### config.mk
export PLATFORM = asap7
export DESIGN_NAME = alk_muldiv_seq_flat
export DESIGN_NICKNAME = d
export VERILOG_FILES = /design/src/rtl/alk_muldiv_seq_pkg.sv /design/src/rtl/alk_muldiv_seq_if.sv /design/src/rtl/alk_muldiv_seq_step_ctr.sv /design/src/rtl/alk_muldiv_seq.sv /design/src/flat_wrapper.sv
export SDC_FILE = /design/constraint.sdc
export NUM_CORES = 1
export LEC_CHECK = 0
export BUFFER_PORTS_ARGS = -buffer_cell BUFx2_ASAP7_75t_R
export CELL_PAD_IN_SITES_DETAIL_PLACEMENT = 0
export CELL_PAD_IN_SITES_GLOBAL_PLACEMENT = 2
export CORE_MARGIN = 1
export CORE_UTILIZATION = 31
export CORNER = BC
export CTS_CLUSTER_DIAMETER = 8
export DETAILED_ROUTE_END_ITERATION = 8
export PLACE_DENSITY_LB_ADDON = 0.12
export SETUP_SLACK_MARGIN = 5.0
export SLEW_MARGIN = 20
export SYNTH_ARGS = -nofsm -noshare
export SYNTH_HDL_FRONTEND = slang
export SYNTH_SLANG_ARGS = --single-unit
### constraint.sdc
# times in ps, capacitances in fF
create_clock -name qdclk_l -period 190 [get_ports qdclk_l]
set_clock_uncertainty 10 [all_clocks]
set_input_delay 38 -clock qdclk_l [delete_from_list [all_inputs] [get_ports qdclk_l]]
set_output_delay 38 -clock qdclk_l [all_outputs]
set_load 2 [all_outputs]
### src/rtl/alk_muldiv_seq_pkg.sv
// ============================================================================
// Module  : alk_pkg
// Brief   : Shared types and helpers for the ALK multiply/divide sequencer.
// Revision: 1.0 - initial release
// ============================================================================
`default_nettype none

package alk_pkg;

  typedef enum logic [2:0] {
    PASS = 3'd0,
    ADD  = 3'd1,
    SUB  = 3'd2,
    ZERO = 3'd3
  } alk_op_e;

  typedef enum logic [1:0] {
    MODE_MUL  = 2'd0,
    MODE_DIV  = 2'd1,
    MODE_REM  = 2'd2,
    MODE_MULS = 2'd3
  } mode_e;

  typedef enum logic [2:0] {
    S_IDLE = 3'd0,
    S_INIT = 3'd1,
    S_STEP = 3'd2,
    S_FIX  = 3'd3,
    S_DONE = 3'd4
  } state_e;

  // Reserved size code 3 runs as a full-width operation.
  function automatic int unsigned size_steps(input logic [1:0] dsize,
                                             input int unsigned width);
    int unsigned n;
    case (dsize)
      2'd0:    n = 8;
      2'd1:    n = 16;
      default: n = width;
    endcase
    return n;
  endfunction

endpackage

`default_nettype wire

### src/rtl/alk_muldiv_seq_if.sv
// ============================================================================
// Module  : alk_muldiv_seq_if
// Brief   : Control bundle between microsequencer/ALP slices and the sequencer.
// Revision: 1.0 - initial release
// ============================================================================
`default_nettype none

interface alk_muldiv_seq_if;
  import alk_pkg::*;

  logic        start_h;
  logic [1:0]  mode_h;
  logic [1:0]  dsize_h;
  logic        abort_h;
  logic        c32_in_h;
  logic        q_sout_shr_h;
  alk_op_e     alk_op_h;
  logic        cin_h;
  logic        q_sin_h;
  logic        loop_f_h;
  logic        busy_h;
  logic        done_h;

  modport master (
    output start_h, mode_h, dsize_h, abort_h, c32_in_h, q_sout_shr_h,
    input  alk_op_h, cin_h, q_sin_h, loop_f_h, busy_h, done_h
  );

  modport slave (
    input  start_h, mode_h, dsize_h, abort_h, c32_in_h, q_sout_shr_h,
    output alk_op_h, cin_h, q_sin_h, loop_f_h, busy_h, done_h
  );

endinterface

`default_nettype wire

### src/rtl/alk_muldiv_seq_step_ctr.sv
// ============================================================================
// Module  : alk_step_ctr
// Brief   : Loadable step down-counter with last-step and loop indications.
// Revision: 1.0 - initial release
// ============================================================================
`default_nettype none

module alk_step_ctr #(
  parameter int CNT_W = 6
) (
  input  wire logic             qdclk_l,
  input  wire logic             rst_l,
  input  wire logic             i_clr,
  input  wire logic             i_load,
  input  wire logic             i_dec,
  input  wire logic [CNT_W-1:0] i_load_val,
  output logic                  o_last,
  output logic                  o_loop
);

  logic [CNT_W-1:0] r_count;

  always_ff @(posedge qdclk_l) begin
    if (!rst_l || i_clr) begin
      r_count <= '0;
    end else if (i_load) begin
      r_count <= i_load_val;
    end else if (i_dec && (r_count != '0)) begin
      r_count <= r_count - CNT_W'(1);
    end
  end

  assign o_last = (r_count == CNT_W'(1));
  assign o_loop = (r_count >  CNT_W'(1));

endmodule

`default_nettype wire

### src/rtl/alk_muldiv_seq.sv
// ============================================================================
// Module  : alk_muldiv_seq
// Brief   : Step sequencer for shift-add multiply and non-restoring divide.
// Revision: 1.0 - initial release
// ============================================================================
`default_nettype none

module alk_muldiv_seq
  import alk_pkg::*;
#(
  parameter int WIDTH      = 32,
  parameter bit SIGNED_MUL = 1'b1
) (
  input  wire logic       qdclk_l,
  input  wire logic       rst_l,
  alk_muldiv_seq_if.slave bus
);

  localparam int c_cnt_w = $clog2(WIDTH + 1);

  state_e               r_state;
  state_e               w_state_nxt;
  mode_e                r_mode;
  logic [1:0]           r_dsize;
  logic                 r_qbit;

  alk_op_e              w_op;
  logic                 w_q_sin;
  logic                 w_loop_f;
  logic                 w_busy;
  logic                 w_done;
  logic                 w_ctr_clr;
  logic                 w_ctr_load;
  logic                 w_ctr_dec;
  logic                 w_last;
  logic                 w_loop;
  logic                 w_muls_en;
  logic                 w_is_mul;
  logic                 w_is_muls;
  logic [c_cnt_w-1:0]   w_steps;

  generate
    if (SIGNED_MUL) begin : g_muls_on
      assign w_muls_en = 1'b1;
    end else begin : g_muls_off
      assign w_muls_en = 1'b0;
    end
  endgenerate

  assign w_steps   = c_cnt_w'(size_steps(r_dsize, WIDTH));
  assign w_is_mul  = (r_mode == MODE_MUL) || (r_mode == MODE_MULS);
  assign w_is_muls = w_muls_en && (r_mode == MODE_MULS);

  alk_step_ctr #(
    .CNT_W (c_cnt_w)
  ) u_step_ctr (
    .qdclk_l    (qdclk_l),
    .rst_l      (rst_l),
    .i_clr      (w_ctr_clr),
    .i_load     (w_ctr_load),
    .i_dec      (w_ctr_dec),
    .i_load_val (w_steps),
    .o_last     (w_last),
    .o_loop     (w_loop)
  );

  // Seeding the quotient bit with 1 at INIT makes the first divide step a SUB.
  always_ff @(posedge qdclk_l) begin
    if (!rst_l) begin
      r_state <= S_IDLE;
      r_mode  <= MODE_MUL;
      r_dsize <= 2'd0;
      r_qbit  <= 1'b0;
    end else begin
      r_state <= w_state_nxt;
      if ((r_state == S_IDLE) && bus.start_h) begin
        r_mode  <= mode_e'(bus.mode_h);
        r_dsize <= bus.dsize_h;
      end
      if (r_state == S_INIT) begin
        r_qbit <= 1'b1;
      end else if ((r_state == S_STEP) && !w_is_mul) begin
        r_qbit <= bus.c32_in_h;
      end
    end
  end

  always_comb begin
    w_state_nxt = r_state;
    w_op        = PASS;
    w_q_sin     = 1'b0;
    w_loop_f    = 1'b0;
    w_busy      = 1'b0;
    w_done      = 1'b0;
    w_ctr_clr   = 1'b0;
    w_ctr_load  = 1'b0;
    w_ctr_dec   = 1'b0;

    case (r_state)
      S_IDLE: begin
        if (bus.start_h) begin
          w_state_nxt = S_INIT;
        end
      end

      S_INIT: begin
        w_op     = ZERO;
        w_loop_f = 1'b1;
        w_busy   = 1'b1;
        if (bus.abort_h) begin
          w_state_nxt = S_IDLE;
          w_ctr_clr   = 1'b1;
        end else begin
          w_state_nxt = S_STEP;
          w_ctr_load  = 1'b1;
        end
      end

      S_STEP: begin
        w_busy    = 1'b1;
        w_loop_f  = w_loop;
        w_ctr_dec = 1'b1;
        if (w_is_mul) begin
          // Signed multiply: the multiplier MSB carries negative weight.
          if (bus.q_sout_shr_h) begin
            w_op = (w_is_muls && w_last) ? SUB : ADD;
          end
        end else begin
          w_op    = r_qbit ? SUB : ADD;
          w_q_sin = bus.c32_in_h;
        end
        if (bus.abort_h) begin
          w_state_nxt = S_IDLE;
          w_ctr_clr   = 1'b1;
        end else if (w_last) begin
          if ((r_mode == MODE_REM) && !bus.c32_in_h) begin
            w_state_nxt = S_FIX;
          end else begin
            w_state_nxt = S_DONE;
          end
        end
      end

      S_FIX: begin
        w_op   = ADD;
        w_busy = 1'b1;
        if (bus.abort_h) begin
          w_state_nxt = S_IDLE;
          w_ctr_clr   = 1'b1;
        end else begin
          w_state_nxt = S_DONE;
        end
      end

      S_DONE: begin
        w_done      = 1'b1;
        w_state_nxt = S_IDLE;
      end

      default: begin
        w_state_nxt = S_IDLE;
      end
    endcase
  end

  assign bus.alk_op_h = w_op;
  assign bus.cin_h    = (w_op == SUB);
  assign bus.q_sin_h  = w_q_sin;
  assign bus.loop_f_h = w_loop_f;
  assign bus.busy_h   = w_busy;
  assign bus.done_h   = w_done;

endmodule

`default_nettype wire
### src/flat_wrapper.sv
// flat-port wrapper written by rule: the top's interface ports become plain ports
module alk_muldiv_seq_flat import alk_pkg::*;
#(
  parameter int WIDTH      = 32,
  parameter bit SIGNED_MUL = 1'b1
)
  (qdclk_l, rst_l, bus_start_h, bus_mode_h, bus_dsize_h, bus_abort_h, bus_c32_in_h, bus_q_sout_shr_h, bus_alk_op_h, bus_cin_h, bus_q_sin_h, bus_loop_f_h, bus_busy_h, bus_done_h);
  alk_muldiv_seq_if bus_i ();
  input  wire logic qdclk_l;
  input  wire logic rst_l;
  input wire logic [$bits(bus_i.start_h)-1:0] bus_start_h;
  input wire logic [$bits(bus_i.mode_h)-1:0] bus_mode_h;
  input wire logic [$bits(bus_i.dsize_h)-1:0] bus_dsize_h;
  input wire logic [$bits(bus_i.abort_h)-1:0] bus_abort_h;
  input wire logic [$bits(bus_i.c32_in_h)-1:0] bus_c32_in_h;
  input wire logic [$bits(bus_i.q_sout_shr_h)-1:0] bus_q_sout_shr_h;
  output wire logic [$bits(bus_i.alk_op_h)-1:0] bus_alk_op_h;
  output wire logic [$bits(bus_i.cin_h)-1:0] bus_cin_h;
  output wire logic [$bits(bus_i.q_sin_h)-1:0] bus_q_sin_h;
  output wire logic [$bits(bus_i.loop_f_h)-1:0] bus_loop_f_h;
  output wire logic [$bits(bus_i.busy_h)-1:0] bus_busy_h;
  output wire logic [$bits(bus_i.done_h)-1:0] bus_done_h;
  assign bus_i.start_h = bus_start_h;
  assign bus_i.mode_h = bus_mode_h;
  assign bus_i.dsize_h = bus_dsize_h;
  assign bus_i.abort_h = bus_abort_h;
  assign bus_i.c32_in_h = bus_c32_in_h;
  assign bus_i.q_sout_shr_h = bus_q_sout_shr_h;
  assign bus_alk_op_h = bus_i.alk_op_h;
  assign bus_cin_h = bus_i.cin_h;
  assign bus_q_sin_h = bus_i.q_sin_h;
  assign bus_loop_f_h = bus_i.loop_f_h;
  assign bus_busy_h = bus_i.busy_h;
  assign bus_done_h = bus_i.done_h;
  alk_muldiv_seq #(.WIDTH(WIDTH), .SIGNED_MUL(SIGNED_MUL)) u_core (.qdclk_l(qdclk_l), .rst_l(rst_l), .bus(bus_i));
endmodule
**Word-level counts from Yosys, hierarchy flattened**

Index checks and enable logic that the tools add are counted.

- Add/subtract/negate cells: 1
- Order comparisons: 1
- Eq/ne operators: 11
- Multiplexer cells: 27
- Reduce and logical (&&, ||, !) cells: 18

Operators by type and width:

| cell | number |
|---|---|
| two-way mux 3 bit | 7 |
| two-way mux 6 bit | 2 |
| case mux 3 bit (4 select lines) | 1 |
| case mux 6 bit (2 select lines) | 1 |
| two-way mux 1 bit | 11 |
| == test 3 x 2 -> 1 bit, second input constant | 3 |
| case mux 3 bit (3 select lines) | 1 |
| == test 6 x 1 -> 1 bit, second input constant | 1 |
| > comparator 6 x 1 -> 1 bit, second input constant | 1 |
| two-way mux 2 bit | 3 |
| nonzero test 6 bit | 1 |
| subtractor 6 x 1 -> 6 bit, second input constant | 1 |
| logical AND 1 bit | 5 |
| == test 2 bit, second input constant | 2 |
| logical NOT 2 bit | 2 |
| nonzero test 2 bit | 2 |
| == test 3 x 1 -> 1 bit, second input constant | 1 |
| == test 3 bit, second input constant | 1 |
| logical NOT 1 bit | 3 |
| logical NOT 3 bit | 1 |
| inequality test 3 x 2 -> 1 bit, second input constant | 1 |
| OR reduction 3 bit | 1 |
| == test 2 x 1 -> 1 bit, second input constant | 1 |
| logical OR 1 bit | 2 |
| other kinds (3) | 3 |

- Bits in registers: 14
- Logic and storage cells: 63

**Depth between registers and ports, before layout**

Gate-level depths: netlist of the first run.

- Depth in word-level cells: 7
- Mapped depth: 6

**Cells and area by module**

From an unflattened synthesis of the first run, not the netlist that was laid out.

- Cells, all modules: 118
- Area, all modules: 14.522 sq um

Modules (own cells, without submodules):

| module | instances | cells an instance | area an instance (sq um) |
|---|---|---|---|
| alk_muldiv_seq | 1 | 71 | 8.442 |
| alk_step_ctr | 1 | 47 | 6.080 |

**Worst setup path before layout of the first run**

OpenSTA, ideal clock, no wires.

- Path type: register to output
- Start point: register u_core.u_step_ctr.r_count[2]
- End point: output port bus_loop_f_h
- Arrival: 143.1 ps
- Required time: 142.0 ps
- Slack: -1.1 ps
- Stages on the path, launching flop included: 4
- Buffers on the path: 0
- Path through: DFFHQNx1 -> AND5x2 -> AOI211x1 -> AO21x1

- Cells in the longest elaborated chain, start to end: 2

Ends and longest elaborated chain:

| item | RTL line | source |
|---|---|---|
| start: declaration | alk_muldiv_seq_step_ctr.sv:21 | `logic [CNT_W-1:0] r_count;` |
| start signal: assignment | alk_muldiv_seq_step_ctr.sv:27 | `r_count <= i_load_val;` |
| start signal: assignment | alk_muldiv_seq_step_ctr.sv:29 | `r_count <= r_count - CNT_W'(1);` |
| > comparator 6 x 1 -> 1 bit | alk_muldiv_seq_step_ctr.sv:34 | `assign o_loop = (r_count > CNT_W'(1));` |
| case mux 1 bit (2 select lines) | alk_muldiv_seq.sv:99 | `case (r_state)` |
| end: declaration | flat_wrapper.sv:20 | `output wire logic [$bits(bus_i.loop_f_h)-1:0] bus_loop_f_h;` |

Every way passes these cells.

**Worst setup path after layout of the first run**

- Start point: register u_core.u_step_ctr.r_count[2]
- End point: output port bus_alk_op_h[1]

- Cells in the longest elaborated chain, start to end: 6

Ends and longest elaborated chain:

| item | RTL line | source |
|---|---|---|
| == test 6 x 1 -> 1 bit | alk_muldiv_seq_step_ctr.sv:33 | `assign o_last = (r_count == CNT_W'(1));` |
| logical AND 1 bit | alk_muldiv_seq.sv:126 | `w_op = (w_is_muls && w_last) ? SUB : ADD;` |
| two-way mux 2 bit | alk_muldiv_seq.sv:126 |  |
| two-way mux 3 bit | alk_muldiv_seq.sv:125 | `if (bus.q_sout_shr_h) begin` |
| two-way mux 3 bit | alk_muldiv_seq.sv:123 | `if (w_is_mul) begin` |
| case mux 3 bit (3 select lines) | alk_muldiv_seq.sv:99 |  |
| end: declaration | flat_wrapper.sv:17 | `output wire logic [$bits(bus_i.alk_op_h)-1:0] bus_alk_op_h;` |

Every way passes these cells.

==> results of run 1 <==
per-layer routing:
layer / track usage / up-vias / share of wire
M7: 0 / - / 0
M6: 0 / 0 / 0
M5: 0.0180 / 0 / 0.029
M4: 0.0207 / 8 / 0.086
M3: 0.0902 / 49 / 0.44
M2: 0.115 / 549 / 0.44
M1: - / 451 / -
worst max-delay path, delay by kind of cell, from the launching register on:
kind / cells / cell delay [ps]
flip-flops: 1 / 43
buffers and inverters: 1 / 13
AND/OR/NAND/NOR: 3 / 74
AO/OA/AOI/OAI: 1 / 16
logic make-up after synthesis:
| kind of cell | after synthesis |
|---|---|
| xor gates and xnor gates | 5 |
| DFF | 14 |
| AOI/OAI and AO/OA | 28 |
| other | 1 |
| and+or+nand+nor | 41 |
| buffers and inverters | 22 |
final cells by class:
type                            count  area [um^2]
Clock buffer                        4        0.335
Fill cell                         226         22.6
Inverter                           16        0.714
Multi-Input combinational cell     74         7.92
Sequential cell                    14         4.10
Tap cell                           46         1.34
Tie cell                            1       0.0437
Timing Repair Buffer               38         3.19
how the worst max path moves through the flow:
stage / startpoint / endpoint / slack (ps) / depth (start not counted)
floorplan: u_core.u_step_ctr.r_count[4] / bus_loop_f_h / 2 / 3
finish: u_core.u_step_ctr.r_count[2] / bus_alk_op_h[1] / -35 / 5
global route: u_core.u_step_ctr.r_count[2] / bus_alk_op_h[1] / -39 / 5
global placement: u_core.u_step_ctr.r_count[2] / bus_alk_op_h[1] / -2 / 5
CTS: u_core.u_step_ctr.r_count[2] / bus_alk_op_h[1] / -36 / 5
detailed placement: u_core.u_step_ctr.r_count[2] / bus_alk_op_h[1] / -3 / 5
Yosys cell counts (all sizes together) (4+ instances only):
library cell   n  area share
AND2           5       0.033
BUF            6       0.033
OA21           6       0.046
AND4           7       0.055
OA211          6       0.053
AND3           4       0.027
XNOR2          4       0.049
DFFHQN        14        0.31
NAND2         10       0.071
NOR2           6       0.040
AO21           8       0.053
INV           16       0.053
registers in the layout (all words and copies together) (netlist names):
register                   count
u_core.r_mode                  2
u_core.r_qbit                  1
u_core.r_dsize                 2
u_core.r_state                 3
u_core.u_step_ctr.r_count      6
per-stage QoR:
stage	std cells	setup slack (ps)	utilization	power (mW)	cell area [um^2]
global route	193	-39.4	0.438	0.389	17.6
floorplan	111	1.84	-	0.263	13.2
CTS	190	-35.7	0.432	0.376	17.4
detailed placement	181	-2.77	0.409	0.300	16.5
finish	193	-35.3	0.438	0.378	17.6
global placement	181	-2.07	0.409	0.300	16.5
what timing repair did:
action                     4_1_cts  5_1_grt
setup buffers                    5        3
cloned                           0        0
resized for setup                5        1
hold buffers                     0        0
setup endpoints to repair        7       12
pin swaps                        2        3
layout by cell type (no fill, tap or decap), types with 5 or more instances in the layout:
cell,count
DFFHQNx1,13
BUFx2,16
NAND2x1,9
NOR2x1,6
OA211x2,6
INVx1,15
OA21x2,6
AND4x1,6
AND2x2,5
AO21x1,8
BUFx3,24
report_power, final:
group	total [mW]	switching (mW)	internal, mW
combinational	0.165	0.0751	0.0903
sequential	0.142	0.0116	0.130
clock	0.0707	0.0367	0.0339
==> results.ini, run 1 <==
[clocking]
ctsHtreeMaxLevel = 1
cts_root_buffer = BUFx2
clk_path_buf_depth = 2
cts.sinks = 14
cts_tree = done
clk_pin_slew_ps = 19
cts_buffers = 3
clkLatencyLatePin_ps = 31

[critical_path]
rr_endpoint = u_core.u_step_ctr.r_count[3]
path_max_fanout = 3
endpoint_kind = output pin
worstPathArrival_ps = 177
critPathMaxStageDelay_ps = 43
r2r_start = u_core.u_step_ctr.r_count[2]
rrSetupSlack_ps = -14
start_kind = flip-flop
slowest_stage = DFFHQNx1
worstPathRequired_ps = 142
reg2reg_depth = 8
worstSetupPathType = reg -> out
cp_cell_sequence = AND5x2, AND4x2, OA21x2, OR2x2, BUFx3

[die]
io-pin-count = 18
dieArea_um2 = 72.6
fp.dieW_um = 8.52
core_region_area_um2 = 40.2
start_util = 0.328
num_rows = 23
die_h_um = 8.52

[timing]
layout_setup_ws_ps = -35.3
finalSetupTns_ps = -194
finalSetupViolCount = 10
rsz0062_at_grt = true
fin_crit_ps = 225
fin_crit_sh = 1.19
slew_headroom = 0.834
worst_slew_pin_slew_ps = 53.1
hold_violations = 0
hold_ws_ps = 14.9
fmax_ghz = 4.44
slew_violations = 0

[pwr]
power.leakage_nw = 12.4
power.density_mw_per_mm2 = 21400
vdd_drop_max_mv = 4.85

[synthesis]
synth_seq_cells = 14
syn_area_per_cell_um2 = 0.119
ys_types = 27
syn_inst = 111
synthXorXnorAreaFrac = 0.0608
ys_warn_count = 1
synth.cell_area_um2 = 13.2
ys_seq_area_frac = 0.310
synthAdderAreaFrac = 0
ys_async_sr_fraction = 0
synth_fp_nets = 121
synthSimpleGateAreaFrac = 0.310
synth_comb_area_leader = simple AND/OR/NAND/NOR gates
yosys_most_used_dff = DFFHQNx1
synth_compound_area_frac = 0.230

[global_routing]
grt_max_degree = 10
grt_pass1_vias = 1027
grt-ovfl-total = 0
grt_use_total = 0.0497
grt_pass1_wl_um = 435

[finish]
diodes = 0
syn2layout_area_growth_pct = 33.9
layout-drive-gt1-share = 0.483
nets = 158

[place]
routabilityCongestion = 0.477
hpwlAfterDp_um = 220
port_buffers = 16

[drt]
routed_via_density = 5.48
wl_m2_um = 123
ant_nets = 0
vias = 1057
drt_iter0_drc = 11
routed_wl_um = 278
dr.pass1.iters = 2
dr_wl_m4_um = 24
wl_per_cell_um = 1.44
drc = 0
wl_m3_um = 122

[min_path]
holdPathEnd = u_core.r_dsize[0]
hp-class = in -> reg
worstHoldPathCells = 2
hp-start = bus_dsize_h[0]

[run_status]
violations = setup timing
status = finished with violations

[job]
drv_cap = 0

(Power assumes the default switching activity.)
==> run 2: changes to the inputs <==
Settings changed: BUFFER_PORTS_ARGS -buffer_cell BUFx2_ASAP7_75t_R to not set, CORE_UTILIZATION 31 to 38, DONT_BUFFER_PORTS set to 1.
Clock period 190 ps to 250 ps, I/O delays scaled along.
==> results.ini, run 2 (same netlist as run 1, synthesis figures left out) <==
[global_routing]
grt_pass1_vias = 877
grt_max_degree = 10
grt_pass1_wl_um = 397
grt_use_total = 0.0541
grt-ovfl-total = 0

[pwr]
total_power_uw = 258
power.leakage_nw = 9.15
power.density_mw_per_mm2 = 17600
vdd_drop_max_mv = 8.58

[timing]
slew_violations = 0
fin_crit_sh = 0.967
rsz0062_at_grt = false
finalSetupTns_ps = 0
finalSetupViolCount = 0
hold_violations = 0
fin_crit_ps = 242
slew_headroom = 0.838
worst_slew_pin_slew_ps = 51.8
fmax_ghz = 4.14

[finish]
finalInstanceArea_um2 = 14.7
syn2layout_area_growth_pct = 11.3
diodes = 0
layout-drive-gt1-share = 0.319
largest_reg_flops = 6
nets = 124
reg_top3 = u_core.u_step_ctr.r_count x6, u_core.r_state x3
final_common_cell = INVx1
final_cell_mix = 16 x INVx1, 13 x DFFHQNx1, 9 x NAND2x1
top_register = u_core.u_step_ctr.r_count

[place]
place_area_um2 = 14.1
port_buffers = 0
hpwlAfterDp_um = 199
routabilityCongestion = 0.513

[critical_path]
critPathMaxStageDelay_ps = 46
start_kind = flip-flop
endpoint_kind = output pin
critPathTopFamily = simple AND/OR/NAND/NOR gates
cp_cell_sequence = AND5x2, AND4x2, OA21x2, OR2x2
path_max_fanout = 6
worstSetupPathType = reg -> out
path_buf_inv = 0
worstPathRequired_ps = 190
slowest_stage = DFFHQNx1
worstPathArrival_ps = 182

[die]
num_rows = 21
fp.dieW_um = 7.89
dieArea_um2 = 62.2
start_util = 0.399
die_h_um = 7.89
io-pin-count = 18
core_region_area_um2 = 33.1

[clocking]
cts_buffers = 3
clk_path_buf_depth = 2
cts_root_buffer = BUFx2
cts.sinks = 14
clkLatencyLatePin_ps = 32
clk_pin_slew_ps = 20
cts_tree = done
ctsHtreeMaxLevel = 1

[drt]
ant_nets = 0
dr.pass1.iters = 2
drc = 0
wl_per_cell_um = 1.64
drt_iter0_drc = 34
routed_via_density = 5.96
routed_wl_um = 254
vias = 924

[min_path]
hp-class = in -> reg

[run_status]
status = completed

[job]
drv_cap = 0

==> run 2: where the power goes <==
part	switching, mW	internal (mW)	leakage [nW]
Sequential	0.0117	0.0985	2.33
Clock	0.0294	0.0258	0.217
Combinational	0.0467	0.0459	6.61
==> run 2: repair_timing <==
| item | CTS | global route |
|---|---|---|
| setup buffers | 1 | 1 |
| setup endpoints to repair | 1 | 1 |
| pin swaps | 0 | 1 |
| resized for setup | 0 | 1 |
| hold buffers | 0 | 0 |
| hold endpoints to repair | 0 | 0 |
==> run 2: final cells by class <==
class	count	area [um^2]
clock buffers	4	0.335
repair buffers	4	0.350
multi-input cells	74	7.92
flip-flops and latches	14	4.10
well taps	42	1.22
inverters	16	0.700
tie cells	1	0.0437
fillers	180	18.4
==> run 2: metal layers <==
layer,vias up,wire length [um],GRT usage
M1,383,-,-
M2,485,104,0.119
M3,44,113,0.0989
M4,12,27,0.0292
M5,0,9,0.0202
M6,0,0,0
M7,-,0,0
==> run 2: final timing paths <==
kind | start | to | slack (ps) | cells past startpoint
max | u_core.u_step_ctr.r_count[3] | bus_alk_op_h[1] | 8 | 4
min | rst_l | u_core.r_qbit | 5 | 1
max reg2reg | u_core.r_state[2] | u_core.u_step_ctr.r_count[3] | 69 | 5
min reg2reg | u_core.u_step_ctr.r_count[1] | u_core.u_step_ctr.r_count[1] | 41 | 2
==> run 2: through the flow <==
step	setup WS (ps)	util	hold slack, ps	cells
2_1_floorplan	46.9	-	38.9	111
5_1_grt	5.63	0.444	3.20	155
4_1_cts	5.95	0.440	3.89	154
6_report	8.18	0.444	5.30	155
3_5_place_dp	43.0	0.428	40.9	149
3_3_place_gp	43.5	0.428	40.4	149
==> run 2: worst register-to-register path, stage delays in order, from the launching register on <==
cell and delay [ps]:
DFFHQNx2 59, NAND2x2 32, AOI211x1 18, BUFx3 23, AO32x1 24, OA21x2 16
==> run 3: changes to the inputs <==
Settings changed: PLACE_DENSITY_LB_ADDON 0.12 to 0.1.
==> results.ini, run 3 (same netlist as run 1, synthesis figures left out) <==
[drt]
ant_nets = 0
dr.pass1.iters = 2
wl_m2_um = 105
drt_iter0_drc = 16
drc = 0
routed_wl_um = 249
wl_m3_um = 106
vias = 956
routed_via_density = 6.13
wl_per_cell_um = 1.60
dr_wl_m4_um = 28

[pwr]
vdd_drop_max_mv = 7.06
power.density_mw_per_mm2 = 17800
power.leakage_nw = 9.19

[clocking]
holdBufCountCts = 0
cts_root_buffer = BUFx2
clk_pin_slew_ps = 19
ctsHtreeMaxLevel = 1
cts_buffers = 3
clk_path_buf_depth = 2
clkLatencyLatePin_ps = 32
cts_resized = 0
cts_tree = done
cts.sinks = 14

[timing]
finalSetupViolCount = 0
fmax_ghz = 4.21
slew_headroom = 0.810
worst_slew_pin_slew_ps = 60.7
rsz0062_at_grt = false
finalSetupTns_ps = 0
slew_violations = 0
fin_crit_ps = 238
fin_crit_sh = 0.951
hold_violations = 0
layout_setup_ws_ps = 12.4

[finish]
fillers = 176
multi_input_area_um2 = 7.92
syn2layout_area_growth_pct = 11.8
diodes = 0
final_common_cell = INVx1
top_register = u_core.u_step_ctr.r_count
final-seq-area_um2 = 4.08
fin_cells = 156
final_cell_mix = 16 x INVx1, 14 x DFFHQNx1, 9 x NAND2x1
reg_top3 = u_core.u_step_ctr.r_count x6, u_core.r_state x3
layout-drive-gt1-share = 0.316
final_util = 0.446
nets = 125
largest_reg_flops = 6

[critical_path]
worstPathRequired_ps = 190
rrSetupSlack_ps = 65
rr_endpoint = u_core.u_step_ctr.r_count[3]
path_max_fanout = 4
r2r_start = u_core.r_state[2]
worstSetupPathType = reg -> out
reg2reg_depth = 5
endpoint_kind = output pin
start_kind = flip-flop
worstPathArrival_ps = 178

[die]
die_h_um = 7.89
fp.dieW_um = 7.89
start_util = 0.399
dieArea_um2 = 62.2
io-pin-count = 18
core_region_area_um2 = 33.1
num_rows = 21

[place]
pre_cts_slack_ps = 42.9
port_buffers = 0
placed_cells = 149
routabilityCongestion = 0.507
hpwlAfterDp_um = 191

[min_path]
hp-class = in -> reg
worstHoldPathCells = 1
holdPathEnd = u_core.r_qbit
hp-start = rst_l

[global_routing]
grt_pass1_vias = 889
grt_pass1_wl_um = 407
grt_use_total = 0.0537
grt_max_degree = 10
grt-ovfl-total = 0

[job]
drv_cap = 0

[run_status]
status = completed

run 3: how the worst max path moves through the flow:
stage | start | end | slack [ps] | cells past startpoint
after floorplan | u_core.u_step_ctr.r_count[2] | bus_loop_f_h | 47 | 3
after global placement | u_core.u_step_ctr.r_count[2] | bus_alk_op_h[1] | 44 | 4
after detailed placement | u_core.u_step_ctr.r_count[2] | bus_alk_op_h[1] | 43 | 4
after CTS | u_core.u_step_ctr.r_count[4] | bus_alk_op_h[1] | 5 | 4
after global routing | u_core.r_state[2] | bus_alk_op_h[1] | 7 | 4
final | u_core.u_step_ctr.r_count[1] | bus_alk_op_h[1] | 12 | 4
run 3: per-layer routing:
layer / global-route usage / part of all wire / up-vias
M5: 0.0166 / 0.032 / 0
M2: 0.121 / 0.42 / 505
M6: 0 / 0 / 0
M3: 0.0952 / 0.43 / 57
M7: 0 / 0 / -
M1: - / - / 385
M4: 0.0319 / 0.11 / 9
run 3: area by class of cell:
class,count,area share
repair buffers,5,0.0297
inverters,16,0.0475
well taps,42,0.0831
flip-flops and latches,14,0.277
tie cells,1,0.00297
clock buffers,4,0.0227
multi-input cells,74,0.537
run 3: worst max-delay path: stages (launching register included):
cell and delay (ps):
DFFHQNx1 47, AND5x2 34, AND4x2 26, OA21x2 20, OR2x2 18
run 3: timing repair:
action / CTS / global route
pin swaps: 0 / 1
setup endpoints to repair: 1 / 1
setup buffers: 1 / 2
run 3: through the flow:
stage / power [mW] / hold slack, ps / instance area (um^2)
2_1_floorplan: 0.200 / 38.9 / 13.2
3_3_place_gp: 0.206 / 40.4 / 14.1
3_5_place_dp: 0.206 / 40.9 / 14.1
4_1_cts: 0.261 / 3.52 / 14.6
5_1_grt: 0.272 / 3.06 / 14.7
6_report: 0.262 / 5.18 / 14.7
run 3: power breakdown:
group	internal (mW)	switching (mW)	total, mW
Sequential	0.0985	0.0118	0.110
Clock	0.0258	0.0293	0.0551
Combinational	0.0497	0.0473	0.0970
